[src/rtl/fft_bfly_scheduler_if.sv]
// Handshake/bus bundle between the FFT scheduler and its control, RAM, ROM and butterfly.
// FFT_SCHED_CHK_EN adds the sticky err flag.
interface fft_bfly_scheduler_if #(
    parameter int unsigned LOG2N = 8
);
    logic             start;
    logic             busy;
    logic             done;
    logic [3:0]       stage;
    logic             rd_en;
    logic [LOG2N-1:0] rd_addr_p;
    logic [LOG2N-1:0] rd_addr_q;
    logic [LOG2N-2:0] tw_addr;
    logic             bf_en;
    logic             bf_valid;
    logic             wr_en;
    logic [LOG2N-1:0] wr_addr_p;
    logic [LOG2N-1:0] wr_addr_q;
`ifdef FFT_SCHED_CHK_EN
    logic             err;
`endif

    // Control/datapath side: drives start and the butterfly valid.
    modport master (
`ifdef FFT_SCHED_CHK_EN
        input  err,
`endif
        output start,
        output bf_valid,
        input  busy,
        input  done,
        input  stage,
        input  rd_en,
        input  rd_addr_p,
        input  rd_addr_q,
        input  tw_addr,
        input  bf_en,
        input  wr_en,
        input  wr_addr_p,
        input  wr_addr_q
    );

    // Scheduler side.
    modport slave (
`ifdef FFT_SCHED_CHK_EN
        output err,
`endif
        input  start,
        input  bf_valid,
        output busy,
        output done,
        output stage,
        output rd_en,
        output rd_addr_p,
        output rd_addr_q,
        output tw_addr,
        output bf_en,
        output wr_en,
        output wr_addr_p,
        output wr_addr_q
    );
endinterface

[src/rtl/fft_bfly_scheduler.sv]
// In-place radix-2 DIT FFT sequencer: one butterfly per cycle, stages separated by a full drain.
// Optional FFT_SCHED_CHK_EN adds a sticky err output checking butterfly valid alignment.
module fft_bfly_scheduler #(
    parameter int unsigned LOG2N  = 8,
    parameter int unsigned RD_LAT = 1,
    parameter int unsigned BF_LAT = 2
) (
    input logic                 clk,
    input logic                 rst_n,
    fft_bfly_scheduler_if.slave bus
);
    localparam int unsigned KW        = LOG2N - 1;
    localparam int unsigned LAT       = RD_LAT + BF_LAT;
    localparam logic [3:0]  LastStage = 4'(LOG2N - 1);

    typedef enum logic [1:0] {StIdle, StRun, StDrain, StDone} state_e;

    state_e           state_q, state_d;
    logic [3:0]       stage_q, stage_d;
    logic [KW-1:0]    k_q, k_d;
    logic             busy_q, busy_d;
    logic             done_q, done_d;
    logic             rd_en_q, rd_en_d;
    logic [LOG2N-1:0] rd_p_q, rd_p_d;
    logic [LOG2N-1:0] rd_q_q, rd_q_d;
    logic [KW-1:0]    tw_q, tw_d;
    logic [LOG2N-1:0] outs_q, outs_d;

    logic             bf_en_dly_q [RD_LAT];
    logic             bf_en_dly_d [RD_LAT];
    logic [LOG2N-1:0] p_dly_q [LAT];
    logic [LOG2N-1:0] p_dly_d [LAT];
    logic [LOG2N-1:0] q_dly_q [LAT];
    logic [LOG2N-1:0] q_dly_d [LAT];

    // Butterfly addressing for index k within stage s (span = 1 << s).
    logic [LOG2N-1:0] k_ext, span, k_lo, k_hi, p_addr, q_addr;
    logic [3:0]       tw_shift;
    logic [KW-1:0]    tw_addr_c;

    always_comb begin
        k_ext     = {1'b0, k_q};
        span      = LOG2N'(1) << stage_q;
        k_lo      = k_ext & (span - LOG2N'(1));
        k_hi      = (k_ext >> stage_q) << (stage_q + 4'd1);
        p_addr    = k_hi | k_lo;
        q_addr    = p_addr + span;
        tw_shift  = LastStage - stage_q;
        tw_addr_c = KW'(k_lo << tw_shift);
    end

    // Issued reads minus completed writes; a stage may only end once this drains to zero.
    always_comb begin
        outs_d = outs_q;
        if (rd_en_q && !bus.bf_valid) begin
            outs_d = outs_q + LOG2N'(1);
        end else if (!rd_en_q && bus.bf_valid && outs_q != '0) begin
            outs_d = outs_q - LOG2N'(1);
        end
    end

    always_comb begin
        state_d = state_q;
        stage_d = stage_q;
        k_d     = k_q;
        busy_d  = busy_q;
        done_d  = 1'b0;
        rd_en_d = 1'b0;
        rd_p_d  = rd_p_q;
        rd_q_d  = rd_q_q;
        tw_d    = tw_q;
        unique case (state_q)
            StIdle: begin
                stage_d = '0;
                if (bus.start) begin
                    state_d = StRun;
                    k_d     = '0;
                end
            end
            StRun: begin
                busy_d  = 1'b1;
                rd_en_d = 1'b1;
                rd_p_d  = p_addr;
                rd_q_d  = q_addr;
                tw_d    = tw_addr_c;
                k_d     = k_q + KW'(1);
                if (&k_q) begin
                    state_d = StDrain;
                end
            end
            StDrain: begin
                if (outs_d == '0) begin
                    if (stage_q == LastStage) begin
                        state_d = StDone;
                        done_d  = 1'b1;
                        busy_d  = 1'b0;
                    end else begin
                        state_d = StRun;
                        stage_d = stage_q + 4'd1;
                        k_d     = '0;
                    end
                end
            end
            StDone: begin
                state_d = StIdle;
                stage_d = '0;
            end
            default: state_d = StIdle;
        endcase
    end

    always_comb begin
        bf_en_dly_d[0] = rd_en_q;
        for (int i = 1; i < int'(RD_LAT); i++) begin
            bf_en_dly_d[i] = bf_en_dly_q[i-1];
        end
        p_dly_d[0] = rd_p_q;
        q_dly_d[0] = rd_q_q;
        for (int i = 1; i < int'(LAT); i++) begin
            p_dly_d[i] = p_dly_q[i-1];
            q_dly_d[i] = q_dly_q[i-1];
        end
    end

    always_ff @(posedge clk or negedge rst_n) begin
        if (!rst_n) begin
            state_q <= StIdle;
            stage_q <= '0;
            k_q     <= '0;
            busy_q  <= 1'b0;
            done_q  <= 1'b0;
            rd_en_q <= 1'b0;
            rd_p_q  <= '0;
            rd_q_q  <= '0;
            tw_q    <= '0;
            outs_q  <= '0;
            for (int i = 0; i < int'(RD_LAT); i++) begin
                bf_en_dly_q[i] <= 1'b0;
            end
            for (int i = 0; i < int'(LAT); i++) begin
                p_dly_q[i] <= '0;
                q_dly_q[i] <= '0;
            end
        end else begin
            state_q <= state_d;
            stage_q <= stage_d;
            k_q     <= k_d;
            busy_q  <= busy_d;
            done_q  <= done_d;
            rd_en_q <= rd_en_d;
            rd_p_q  <= rd_p_d;
            rd_q_q  <= rd_q_d;
            tw_q    <= tw_d;
            outs_q  <= outs_d;
            for (int i = 0; i < int'(RD_LAT); i++) begin
                bf_en_dly_q[i] <= bf_en_dly_d[i];
            end
            for (int i = 0; i < int'(LAT); i++) begin
                p_dly_q[i] <= p_dly_d[i];
                q_dly_q[i] <= q_dly_d[i];
            end
        end
    end

`ifdef FFT_SCHED_CHK_EN
    // Expected butterfly valid: bf_en replayed BF_LAT cycles later.
    logic exp_dly_q [BF_LAT];
    logic exp_dly_d [BF_LAT];
    logic err_q, err_d;

    always_comb begin
        exp_dly_d[0] = bf_en_dly_q[RD_LAT-1];
        for (int i = 1; i < int'(BF_LAT); i++) begin
            exp_dly_d[i] = exp_dly_q[i-1];
        end
        err_d = err_q;
        if (bus.bf_valid && outs_q == '0) begin
            err_d = 1'b1;
        end
        if (exp_dly_q[BF_LAT-1] != bus.bf_valid) begin
            err_d = 1'b1;
        end
        if (state_q == StIdle && bus.start) begin
            err_d = 1'b0;
        end
    end

    always_ff @(posedge clk or negedge rst_n) begin
        if (!rst_n) begin
            err_q <= 1'b0;
            for (int i = 0; i < int'(BF_LAT); i++) begin
                exp_dly_q[i] <= 1'b0;
            end
        end else begin
            err_q <= err_d;
            for (int i = 0; i < int'(BF_LAT); i++) begin
                exp_dly_q[i] <= exp_dly_d[i];
            end
        end
    end

    assign bus.err = err_q;
`endif

    assign bus.busy      = busy_q;
    assign bus.done      = done_q;
    assign bus.stage     = stage_q;
    assign bus.rd_en     = rd_en_q;
    assign bus.rd_addr_p = rd_p_q;
    assign bus.rd_addr_q = rd_q_q;
    assign bus.tw_addr   = tw_q;
    assign bus.bf_en     = bf_en_dly_q[RD_LAT-1];
    assign bus.wr_en     = bus.bf_valid;
    assign bus.wr_addr_p = p_dly_q[LAT-1];
    assign bus.wr_addr_q = q_dly_q[LAT-1];
endmodule

[src/flat_wrapper.sv]
// flat-port wrapper written by rule: the top's interface ports become plain ports
module fft_bfly_scheduler_flat 
#(
    parameter int unsigned LOG2N  = 8,
    parameter int unsigned RD_LAT = 1,
    parameter int unsigned BF_LAT = 2
)
  (clk, rst_n, bus_start, bus_bf_valid, bus_busy, bus_done, bus_stage, bus_rd_en, bus_rd_addr_p, bus_rd_addr_q, bus_tw_addr, bus_bf_en, bus_wr_en, bus_wr_addr_p, bus_wr_addr_q);
  fft_bfly_scheduler_if #(.LOG2N(LOG2N)) bus_i ();
  input logic clk;
  input logic rst_n;
  input wire logic [$bits(bus_i.start)-1:0] bus_start;
  input wire logic [$bits(bus_i.bf_valid)-1:0] bus_bf_valid;
  output wire logic [$bits(bus_i.busy)-1:0] bus_busy;
  output wire logic [$bits(bus_i.done)-1:0] bus_done;
  output wire logic [$bits(bus_i.stage)-1:0] bus_stage;
  output wire logic [$bits(bus_i.rd_en)-1:0] bus_rd_en;
  output wire logic [$bits(bus_i.rd_addr_p)-1:0] bus_rd_addr_p;
  output wire logic [$bits(bus_i.rd_addr_q)-1:0] bus_rd_addr_q;
  output wire logic [$bits(bus_i.tw_addr)-1:0] bus_tw_addr;
  output wire logic [$bits(bus_i.bf_en)-1:0] bus_bf_en;
  output wire logic [$bits(bus_i.wr_en)-1:0] bus_wr_en;
  output wire logic [$bits(bus_i.wr_addr_p)-1:0] bus_wr_addr_p;
  output wire logic [$bits(bus_i.wr_addr_q)-1:0] bus_wr_addr_q;
  assign bus_i.start = bus_start;
  assign bus_i.bf_valid = bus_bf_valid;
  assign bus_busy = bus_i.busy;
  assign bus_done = bus_i.done;
  assign bus_stage = bus_i.stage;
  assign bus_rd_en = bus_i.rd_en;
  assign bus_rd_addr_p = bus_i.rd_addr_p;
  assign bus_rd_addr_q = bus_i.rd_addr_q;
  assign bus_tw_addr = bus_i.tw_addr;
  assign bus_bf_en = bus_i.bf_en;
  assign bus_wr_en = bus_i.wr_en;
  assign bus_wr_addr_p = bus_i.wr_addr_p;
  assign bus_wr_addr_q = bus_i.wr_addr_q;
  fft_bfly_scheduler #(.LOG2N(LOG2N), .RD_LAT(RD_LAT), .BF_LAT(BF_LAT)) u_core (.clk(clk), .rst_n(rst_n), .bus(bus_i));
endmodule
[config.mk]
export PLATFORM = asap7
export DESIGN_NAME = fft_bfly_scheduler_flat
export DESIGN_NICKNAME = d
export VERILOG_FILES = /design/src/rtl/fft_bfly_scheduler_if.sv /design/src/rtl/fft_bfly_scheduler.sv /design/src/flat_wrapper.sv
export SDC_FILE = /design/constraint.sdc
export NUM_CORES = 1
export LEC_CHECK = 0
export ABC_CLOCK_PERIOD_IN_PS = 1373
export CAP_MARGIN = 25
export CORE_MARGIN = 1
export CORE_UTILIZATION = 48
export CORNER = WC
export CTS_BUF_LIST = BUFx8_ASAP7_75t_R
export DETAILED_ROUTE_END_ITERATION = 8
export DONT_BUFFER_PORTS = 1
export GPL_ROUTABILITY_DRIVEN = 0
export GPL_TIMING_DRIVEN = 0
export PLACE_DENSITY = 0.65
export SLEW_MARGIN = 20
export SYNTH_ARGS = -nofsm -noshare
export SYNTH_HDL_FRONTEND = slang
export SYNTH_SLANG_ARGS = --single-unit
[constraint.sdc]
# times in ps, capacitances in fF
create_clock -name clk -period 1373 [get_ports clk]
set_clock_uncertainty 15 [all_clocks]
set_input_delay 137.3 -clock clk [delete_from_list [all_inputs] [get_ports clk]]
set_output_delay 137.3 -clock clk [all_outputs]
set_load 2 [all_outputs]
==> summary.md, run 1 <==
| Metric | Value |
|---|---|
| Share of the synthesized area in the top cell type | `0.529` |
| Max_cap viols | `0` |
| Synthesized flop and latch total | `96` |
| Port buffer count | `0` |
| Post-route setup slack | `around 790 ps` |
| Total CTS buffers | `9` |
| Antenna Cells | `0` |
| Critical path's largest stage delay | `between 90 and 100 ps` |
| Initial core utilization | `0.485` |
| Tcrit/Tclk final | `0.427` |
| H-tree level count | `3` |
| CP dominant cell by count | `BUFx6f` |
| Drc violations | `0` |
| Area leader, netlist | `DFFASRHQNx1` |
| Final setup viols | `0` |
| Final hold slack | `roughly 9 ps` |
| Vias in the first global route | `4022` |
| M4 wire length | `between 100 and 150 um` |
| Final net count | `~580` |
| Clock Sinks | `between 90 and 100` |
| M2 wire length | `approximately 430 um` |
| Cells after Synth | `approximately 470` |
| Clock network power share | `0.182` |
| Worst-skew pair later-pin latency | `80 ps` |
| Critical path startpoint category | `register` |
| Post_cts resized | `0` |
| Sequential Power Share | `0.422` |
| Pwr Density | `3170 mW/mm^2` |
| Hold WC Path Type | `primary input to async pin` |
| Status | `complete, no violations` |
| Crit-path cells | `BUFx6f > OR4x2 > OR2x2 > AO32x1 > BUFx6f > NOR3x1 > AND3x1 > BUFx6f > AND5x1 > AO221x2` |
| Top cells by area, synth | `DFFASRHQNx1, INVx1, BUFx2` |
| Fin crit period | `586 ps` |
| Max-slew headroom | `0.529` |
| CTS root buffer | `BUFx8` |
| Die X | `14.0 um` |
| Buffers & Inverters on Critical Path | `3` |
| Synth-to-layout area growth | `14.1%` |
| Crit Path Max Fanout | `9` |
| Critical path class | `register to register` |
| RSZ-0062 raised after global routing | `no` |
| Largest net degree at the start of global routing | `a little under 100` |
| Vias | `4351` |
| Routed length per instance | `between 1.5 and 2 um` |
| Switching Share | `0.370` |
| Worst-path clk slew | `approximately 29 ps` |
| First-pass GRT wire length | `1920 um` |
| I/O Pins | `52` |
| Final wirelength | `1190 um` |
| CTS tree | `done` |
| Combinational power share | `0.396` |
| Core area | `142 um^2` |
| Starting DRT DRC Count | `103` |
| Hold buffers post-CTS | `0` |
| M3 Wirelength | `620 um` |
| Total congestion overflow | `0` |
| Psw | `about 0.000092 W` |
| Commonest non-fill, non-tap cells in the layout | `INVx1, DFFASRHQNx1, TIEHIx1, BUFx2, NAND2x1` |
| Synth warnings | `1` |
| Vias per inst | `between 6 and 7` |
| Crit. End Element | `register` |
| Syn_area_per_cell | `0.147 um^2` |
| Die ar. | `a little under 200 um^2` |
| Most common cell after layout, fill and taps aside | `INVx1` |
| Crit path required time | `approximately 1400 ps` |
| Antenna Nets Post-Route | `0` |
| Slowest cell on crit path | `DFFASRHQNx1` |
| # Post-CTS Setup Buffers | `0` |
| Final HPWL DP | `around 870 um` |
| Max Freq | `roughly 1700 MHz` |
| TritonRoute pass-1 iters | `3` |
| Slew @ Worst Pin | `151 ps` |
| Dpl ws | `793 ps` |
| Num rows | `44` |
| Die Y | `roughly 14 um` |
| Share of cells above drive strength 1 | `0.221` |
| Final Hold Fails | `0` |
| Setup_tns | `0 ps` |
| Max clock buf depth | `2` |
| Maximum VDD drop | `0.00116 V` |
| Post-Syn Area | `68.8 um^2` |
| Int Power | `roughly 0.00016 W` |
| CP delay by family, top | `simple AND/OR/NAND/NOR gates` |
| Total track usage | `0.0771` |
| Yosys cell types | `35` |
| Final slew viol count | `0` |
| Sequential cell area fraction in the yosys report | `0.529` |
| Worst Path Arrival | `623 ps` |
| Leak | `between 700 and 800 nW` |
==> logic make-up (layout without fill, tap and decap cells) <==
| family | count (synthesis) | in the layout | synth area share |
|---|---|---|---|
| other cells | 1 | 96 | 0.000636 |
| compound gates | 112 | 112 | 0.191 |
| flops | 96 | 96 | 0.529 |
| simple gates | 106 | 106 | 0.140 |
| buf+inv | 147 | 163 | 0.123 |
| xor+xnor | 7 | 7 | 0.0163 |
==> power groups by stage <==
stage | combinational (W) | clock [W] | sequential, W
2_1_floorplan | 0.0000889 | 0 | 0.000104
3_3_place_gp | 0.0000978 | 0 | 0.000106
3_5_place_dp | 0.0000990 | 0 | 0.000107
4_1_cts | 0.0000993 | 0.0000462 | 0.000105
5_1_grt | 0.000104 | 0.0000485 | 0.000106
6_report | 0.0000984 | 0.0000454 | 0.000105
==> cell type report <==
| cell class | instances | area [um^2] |
|---|---|---|
| clock inverter | 7 | 1.40 |
| buffer | 48 | 4.14 |
| multi-input combinational | 225 | 23.9 |
| inverter | 99 | 4.33 |
| sequential | 96 | 36.4 |
| tap | 88 | 2.57 |
| tie | 96 | 4.20 |
| clock buffer | 9 | 1.57 |
| fill | 755 | 63.3 |
==> flip-flops by register name (all words and copies together) (netlist names) <==
register / flops
u_core.bus.tw_addr: 7
u_core.bus.busy: 1
u_core.bus.bf_en: 1
u_core.outs_q: 8
u_core.bus.rd_addr_q: 8
u_core.p_dly_d: 16
u_core.bus.done: 1
u_core.bus.wr_addr_p: 8
u_core.k_q: 7
u_core.state_q: 2
u_core.q_dly_d: 16
u_core.bus.stage: 4
u_core.bus.rd_addr_p: 8
u_core.bus.wr_addr_q: 8
u_core.bus.rd_en: 1
==> cells in the mapped netlist (all sizes together) <==
cell / count
AND2: 13
AND3: 13
AND4: 10
AND5: 2
AO21: 22
AO22: 2
AO221: 3
AO32: 12
AOI21: 14
AOI211: 2
AOI22: 8
AOI221: 3
BUF: 48
DFFASRHQN: 96
INV: 99
NAND2: 27
NOR2: 10
NOR3: 1
OA21: 12
OA211: 17
OA22: 2
OAI21: 13
OAI22: 2
OR2: 10
OR3: 17
OR4: 3
TIEHI: 1
XNOR2: 4
XOR2: 3
==> metrics by stage <==
step	power [W]	cell area, um^2	utilization	instances
global route	0.000259	78.5	0.553	668
CTS	0.000250	78.5	0.553	668
floorplan	0.000193	72.9	-	564
finish	0.000249	78.5	0.553	668
global placement	0.000204	75.5	0.532	652
detailed placement	0.000206	75.5	0.532	652
==> routing by layer <==
metal	share of wire	GRT usage
M5	0.026	0.0211
M3	0.52	0.160
M7	0	0
M2	0.37	0.168
M4	0.086	0.0280
M6	0	0
==> path summary, 6_finish.rpt <==
path / startpoint / endpoint / slack, ps / cells past startpoint
min: rst_n / u_core.bus.wr_addr_p[0] / 9 / 0
max: u_core.outs_q[1] / u_core.bus.stage[1] / 787 / 10
min reg2reg: u_core.p_dly_d[4] / u_core.bus.wr_addr_p[4] / 48 / 1
min in group clk: u_core.p_dly_d[4] / u_core.bus.wr_addr_p[4] / 48 / 1
max reg2reg: u_core.outs_q[1] / u_core.bus.stage[1] / 787 / 10
max in group asynchronous: rst_n / u_core.bus.rd_addr_q[4] / 1301 / 0
No activity file was read; power rests on OpenSTA's default activity.
==> inputs of run 2 (changes only) <==
--- a/config.mk
+++ b/config.mk
@@ -5,7 +5,8 @@
 export SDC_FILE = /design/constraint.sdc
 export NUM_CORES = 1
 export LEC_CHECK = 0
-export ABC_CLOCK_PERIOD_IN_PS = 1373
+export ABC_AREA = 1
+export ABC_CLOCK_PERIOD_IN_PS = 510
 export CAP_MARGIN = 25
 export CORE_MARGIN = 1
 export CORE_UTILIZATION = 48
@@ -15,7 +16,7 @@
 export DONT_BUFFER_PORTS = 1
 export GPL_ROUTABILITY_DRIVEN = 0
 export GPL_TIMING_DRIVEN = 0
-export PLACE_DENSITY = 0.65
+export PLACE_DENSITY = 0.68
 export SLEW_MARGIN = 20
 export SYNTH_ARGS = -nofsm -noshare
 export SYNTH_HDL_FRONTEND = slang
==> constraint.sdc (replaced) <==
# times in ps, capacitances in fF
create_clock -name clk -period 510 [get_ports clk]
set_clock_uncertainty 15 [all_clocks]
set_input_delay 51 -clock clk [delete_from_list [all_inputs] [get_ports clk]]
set_output_delay 51 -clock clk [all_outputs]
set_load 2 [all_outputs]
==> run 2 against run 1 <==
Effect of this change: via count grew 6.4%; count of clock-buffer cells in the layout rose by 1; first-iteration DRC count is 16% lower; flip-flop and latch count did not move; combinational power rose to 4.2 times the previous value; core utilization rose by 2.3 points; cell count rose by 13%; the run now ends with negative setup slack unresolved; critical path type unchanged; sequential share of layout area down 4.0 points; critical path depth rose by 2.
==> summary.md, run 2 <==
| Metric | Value |
|---|---|
| Post-route setup slack | `-27.6 ps` |
| Antenna Cells | `0` |
| Cells after Synth | `~530` |
| Die X | `between 10 and 15 um` |
| Crit Path Max Fanout | `4` |
| CP dominant cell by count | `AOI21x1` |
| Setup_tns | `-287 ps` |
| Syn_area_per_cell | `~0.14 um^2` |
| Synth warnings | `1` |
| Initial core utilization | `0.489` |
| Max clock buf depth | `2` |
| Final slew viol count | `0` |
| Max-slew headroom | `0.392` |
| Routed length per instance | `1.65 um` |
| H-tree level count | `3` |
| Synthesized flop and latch total | `96` |
| Die ar. | `about 200 um^2` |
| Most frequent cells after synthesis | `INVx1, DFFASRHQNx1, NOR2x1, OAI21x1, BUFx2` |
| Total congestion overflow | `0` |
| Slew @ Worst Pin | `~200 ps` |
| Synth-to-layout area growth | `17.8%` |
| Vias in the first global route | `~4300` |
| Num rows | `45` |
| Worst-path clk slew | `around 29 ps` |
| Total track usage | `0.0781` |
| Most common cell after layout, fill and taps aside | `INVx1` |
| Post-Syn Area | `72.8 um^2` |
| Tcrit/Tclk final | `1.05` |
| Share of the synthesized area in the top cell type | `0.500` |
| Final HPWL DP | `between 900 and 1000 um` |
| Maximum VDD drop | `between 0.002 and 0.0025 V` |
| Crit-path cells | `BUFx3 > NAND2x2 > NOR2x2 > AOI21x1 > AOI21x1 > XNOR2x1 > NAND2x1 > NOR2x1 > AOI21x1 > BUFx3 > OAI21x1 > OAI21x1` |
| CTS tree | `done` |
| Pwr Density | `about 9500 mW/mm^2` |
| Total CTS buffers | `9` |
| Commonest non-fill, non-tap cells in the layout | `INVx1, DFFASRHQNx1, TIEHIx1, BUFx2, NOR2x1` |
| Vias | `approximately 4600` |
| Crit. End Element | `register` |
| Worst-skew pair later-pin latency | `between 80 and 90 ps` |
| Share of cells above drive strength 1 | `0.219` |
| Critical path's largest stage delay | `roughly 90 ps` |
| Clock Sinks | `between 90 and 100` |
| TritonRoute pass-1 iters | `4` |
| Dpl ws | `-93.1 ps` |
| Yosys cell types | `31` |
| Async SR Flop Fraction | `1.00` |
| Worst Path Arrival | `approximately 570 ps` |
| Drc violations | `0` |
| Final Hold Fails | `0` |
| Ys flop type | `DFFASRHQNx1` |
| Slowest cell on crit path | `DFFASRHQNx1` |
| Leak | `799 nW` |
| Critical path startpoint category | `register` |
| Max_cap viols | `0` |
| Top-count cell post-synth | `INVx1` |
| Die Y | `between 10 and 15 um` |
| Final setup viols | `14` |
| Final net count | `666` |
| Antenna Nets Post-Route | `0` |
| Max Freq | `1860 MHz` |
| Crit path launch | `u_core.outs_q[1]` |
| Starting DRT DRC Count | `87` |
| Vias per inst | `approximately 6` |
| RSZ-0062 raised after global routing | `yes` |
| Port buffer count | `0` |
| CTS root buffer | `BUFx8` |
| First-pass GRT wire length | `approximately 2100 um` |
| Area leader, netlist | `DFFASRHQNx1` |
| Worst r2r src | `u_core.outs_q[1]` |
| Largest net degree at the start of global routing | `just under 100` |
| I/O Pins | `between 50 and 60` |
| Core area | `about 150 um^2` |
| Fin crit period | `approximately 540 ps` |
| Hold WC Path Type | `primary input to async pin` |
| Final wirelength | `between 1000 and 1500 um` |
| Top cells by area, synth | `DFFASRHQNx1, INVx1, OAI21x1` |
| Critical path class | `register to register` |
| Status | `complete, but fails checks` |
| Sequential cell area fraction in the yosys report | `0.500` |
| Crit path required time | `about 540 ps` |
| Failing checks | `negative setup slack` |
[run 2: metrics by stage]
stage	std cells	hold slack, ps	utilization	total power [W]	cell area, um^2
global placement	713	11.5	0.535	0.000646	79.6
detailed placement	713	11.0	0.535	0.000653	79.6
CTS	752	7.55	0.573	0.000811	85.4
global route	757	5.94	0.576	0.000847	85.8
finish	757	7.91	0.576	0.000811	85.8
floorplan	623	7.75	-	0.000608	77.0
[run 2: worst paths after layout]
check / end / slack, ps / cells after the start
worst max-delay path: u_core.bus.stage[2] / -28 / 12
worst min-delay path: u_core.q_dly_d[3] / 8 / 2
worst max register to register: u_core.bus.stage[2] / -28 / 12
worst min register to register: u_core.p_dly_d[6] / 49 / 1
max in group asynchronous: u_core.bus.wr_addr_q[4] / 410 / 2
min in group clk: u_core.state_q[1] / 10 / 2
[run 2: critical path, delay by kind of cell (launching register included)]
| family | cells | cell delay (ps) |
|---|---|---|
| AO/OA/AOI/OAI | 5 | 159 |
| XOR/XNOR | 1 | 39 |
| buffers and inverters | 2 | 94 |
| flip-flops | 1 | 90 |
| AND/OR/NAND/NOR | 4 | 106 |
[run 2: cell type report]
cell class	count	area, um^2
inverter	125	5.57
fill	805	63.1
clock buffer	10	1.75
buffer	38	3.03
sequential	96	36.4
tap	90	2.62
clock inverter	6	1.56
multi-input combinational	268	28.3
timing repair buffer	28	2.36
tie	96	4.20
[run 2: power breakdown]
group	internal, W	switching, W	leakage (nW)	total [W]
clock	0.0000598	0.0000675	45.2	0.000127
sequential	0.000246	0.0000249	210	0.000271
combinational	0.000154	0.000258	543	0.000413
total	0.000460	0.000350	799	0.000811
[run 2: logic make-up (layout without fill, tap and decap cells)]
group	Yosys count	count (layout)	share of synthesized area
buffers and inverters	163	207	0.116
other	1	96	0.000601
xor gates and xnor gates	3	3	0.00681
and+or+nand+nor	140	140	0.183
DFF	96	96	0.500
AOI/OAI and AO/OA	125	125	0.194
[run 2: what timing repair did]
action / in CTS / in global routing
endpoints found under the setup margin: 26 / 20
cloned: 0 / 0
hold endpoints to repair: 96 / 0
hold buffers: 2 / 0
pin swaps: 17 / 15
setup buffers: 21 / 5
[run 2: routing by layer]
| metal | vias to the layer above | GRT usage | wire length [um] |
|---|---|---|---|
| M1 | 1773 | - | - |
| M6 | 0 | 0 | 0 |
| M3 | 222 | 0.163 | 662 |
| M7 | - | 0 | 0 |
| M5 | 0 | 0.0237 | 36 |
| M2 | 2593 | 0.171 | 464 |
| M4 | 42 | 0.0229 | 87 |
==> inputs of run 3 (changes only) <==
--- a/config.mk
+++ b/config.mk
@@ -5,10 +5,8 @@
 export SDC_FILE = /design/constraint.sdc
 export NUM_CORES = 1
 export LEC_CHECK = 0
-export ABC_AREA = 1
 export ABC_CLOCK_PERIOD_IN_PS = 510
 export CAP_MARGIN = 25
-export CORE_MARGIN = 1
 export CORE_UTILIZATION = 48
 export CORNER = WC
 export CTS_BUF_LIST = BUFx8_ASAP7_75t_R
==> run 3 against run 2 <==
Effect of this change: the flow finishes with violations (negative hold slack, max-slew violations, negative setup slack); clock power fell by 3%; register-to-register slack got worse by 18 ps; design area fell by 7.3%; sequential power rose by 4%; setup slack got worse by 18 ps; die area fell by 4.8%; hold slack got worse by 25 ps; sequential share of layout area rose by 3.3 points; count of clock-buffer cells in the layout rose by 1; combinational power fell by 33%; first-iteration DRC count fell by 5.7%; global-route usage rose by 0.15 points; largest cell class unchanged.
==> summary.md, run 3 (synthesis gave the netlist of run 1 again) <==
| Metric | Value |
|---|---|
| Max_cap viols | `0` |
| Max Freq | `~1800 MHz` |
| Fin crit period | `roughly 560 ps` |
| Starting DRT DRC Count | `82` |
| Maximum VDD drop | `~0.0027 V` |
| Worst-path clk slew | `about 27 ps` |
| Largest net degree at the start of global routing | `97` |
| Failing checks | `negative hold slack, max-slew violations, negative setup slack` |
| Slew @ Worst Pin | `between 300 and 400 ps` |
| Critical path startpoint category | `register` |
| M3 Wirelength | `about 640 um` |
| Worst-skew pair later-pin latency | `79 ps` |
| Hold WC Path Type | `primary input to async pin` |
| Most common cell after layout, fill and taps aside | `INVx1` |
| Final hold slack | `-16.6 ps` |
| RSZ-0062 raised after global routing | `yes` |
| Pwr Density | `~8500 mW/mm^2` |
| Share of cells above drive strength 1 | `0.250` |
| Vias per inst | `6.75` |
| Total CTS buffers | `9` |
| Final wirelength | `1230 um` |
| Total track usage | `0.0796` |
| Die X | `14.0 um` |
| Num rows | `44` |
| Tcrit/Tclk final | `1.09` |
| Antenna Nets Post-Route | `0` |
| Commonest non-fill, non-tap cells in the layout | `INVx1, DFFASRHQNx1, TIEHIx1, BUFx2, NAND2x1` |
| M2 wire length | `around 430 um` |
| Total power | `0.000680 W` |
| Initial core utilization | `0.485` |
| Vias in the first global route | `4131` |
| Critical path class | `register to register` |
| Worst Path Arrival | `between 500 and 600 ps` |
| Core area | `roughly 140 um^2` |
| Crit Path Max Fanout | `8` |
| Die ar. | `between 150 and 200 um^2` |
| Final HPWL DP | `approximately 860 um` |
| Final slew viol count | `slightly above 40` |
| Die Y | `about 14 um` |
| Crit path required time | `roughly 540 ps` |
| M4 wire length | `about 120 um` |
| Final Hold Fails | `7` |
| Port buffer count | `0` |
| Final setup viols | `15` |
| Final net count | `slightly below 600` |
| Max clock buf depth | `2` |
| Leak | `between 700 and 800 nW` |
| Routed length per instance | `about 1.8 um` |
| CTS root buffer | `BUFx8` |
| Vias | `4580` |
| Status | `complete, but fails checks` |
| Drc violations | `0` |
| Clock Sinks | `between 90 and 100` |
| First-pass GRT wire length | `approximately 2000 um` |
| Post-route setup slack | `-46.0 ps` |
| Crit. End Element | `register` |
| TritonRoute pass-1 iters | `4` |
| I/O Pins | `between 50 and 60` |
| Max-slew headroom | `-0.0938` |
| CTS tree | `done` |
| Total congestion overflow | `0` |
| Antenna Cells | `0` |
| Synth-to-layout area growth | `15.7%` |
| H-tree level count | `3` |
-- run 3: cell types whose count changed in the layout (fill, tap and decap cells not counted), moves of 5 or more --
cell	delta
AO32x1	+6
NOR2x1	-35
BUFx2	-5
BUFx3	-6
OR2x2	+7
AND4x1	+6
AND2x2	-12
OAI21x1	-25
NOR2x2	-5
OA211x2	+17
INVx1	-22
OR3x1	+8
AOI21x1	-15
-- run 3: power breakdown --
| part | total (W) | internal (W) | switching (W) |
|---|---|---|---|
| Clock | 0.000123 | 0.0000617 | 0.0000614 |
| Sequential | 0.000282 | 0.000246 | 0.0000355 |
| Combinational | 0.000275 | 0.000122 | 0.000152 |
| Total | 0.000680 | 0.000430 | 0.000249 |
-- run 3: cell type report --
type	instances	area (um^2)
Tie cell	96	4.20
Clock buffer	11	1.92
Multi-Input combinational cell	225	24.4
Fill cell	745	62.2
Tap cell	88	2.57
Buffer	38	3.15
Timing Repair Buffer	21	1.91
Sequential cell	96	36.4
Inverter	99	4.36
Clock inverter	5	0.671
-- run 3: timing repair --
action                                 CTS  global route
setup buffers                           17             2
setup endpoints to repair               24            23
cloned                                   0             0
pin swaps                               28             3
endpoints found under the hold margin   96             0
hold buffers                             2             0
-- run 3: through the flow --
stage               cell area [um^2]  utilization  setup slack, ps  cells  setup TNS [ps]
finish                          79.5        0.561            -46.0    679            -399
global route                    79.5        0.561            -59.1    679            -559
CTS                             79.3        0.559            -38.5    677            -339
detailed placement              75.7        0.534            -66.9    652            -858
global placement                75.7        0.534            -62.7    652            -798
floorplan                       73.1            -            -42.5    564            -459
-- run 3: per-layer routing --
metal  global-route usage  share of wire  up-vias
M2                  0.175           0.35     2585
M7                      0              0        -
M4                 0.0237          0.098       46
M5                 0.0294          0.031        0
M6                      0              0        0
M1                      -              -     1643
M3                  0.162           0.52      306
-- run 3: path summary, 6_finish.rpt --
check                                   start             endpoint  slack [ps]  cells past startpoint
hold reg to reg            u_core.q_dly_d[12]    u_core.q_dly_d[4]          48                      1
max in group asynchronous               rst_n        u_core.k_q[3]         369                      2
setup / recovery             u_core.outs_q[1]  u_core.bus.stage[2]         -46                     10
min in group clk                 bus_bf_valid     u_core.outs_q[3]          17                      3
hold / removal                          rst_n        u_core.k_q[6]         -17                      2
setup reg to reg             u_core.outs_q[1]  u_core.bus.stage[2]         -46                     10
-- run 3: worst max-delay path, cell delays in order, from the launching register on --
cell and delay, ps:
DFFASRHQNx1 98, BUFx6f 36, OR4x2 86, BUFx6f 37, OR2x2 39, AND3x1 29
AOI21x1 25, AND3x1 46, BUFx6f 33, AND4x1 44, AO221x1 34
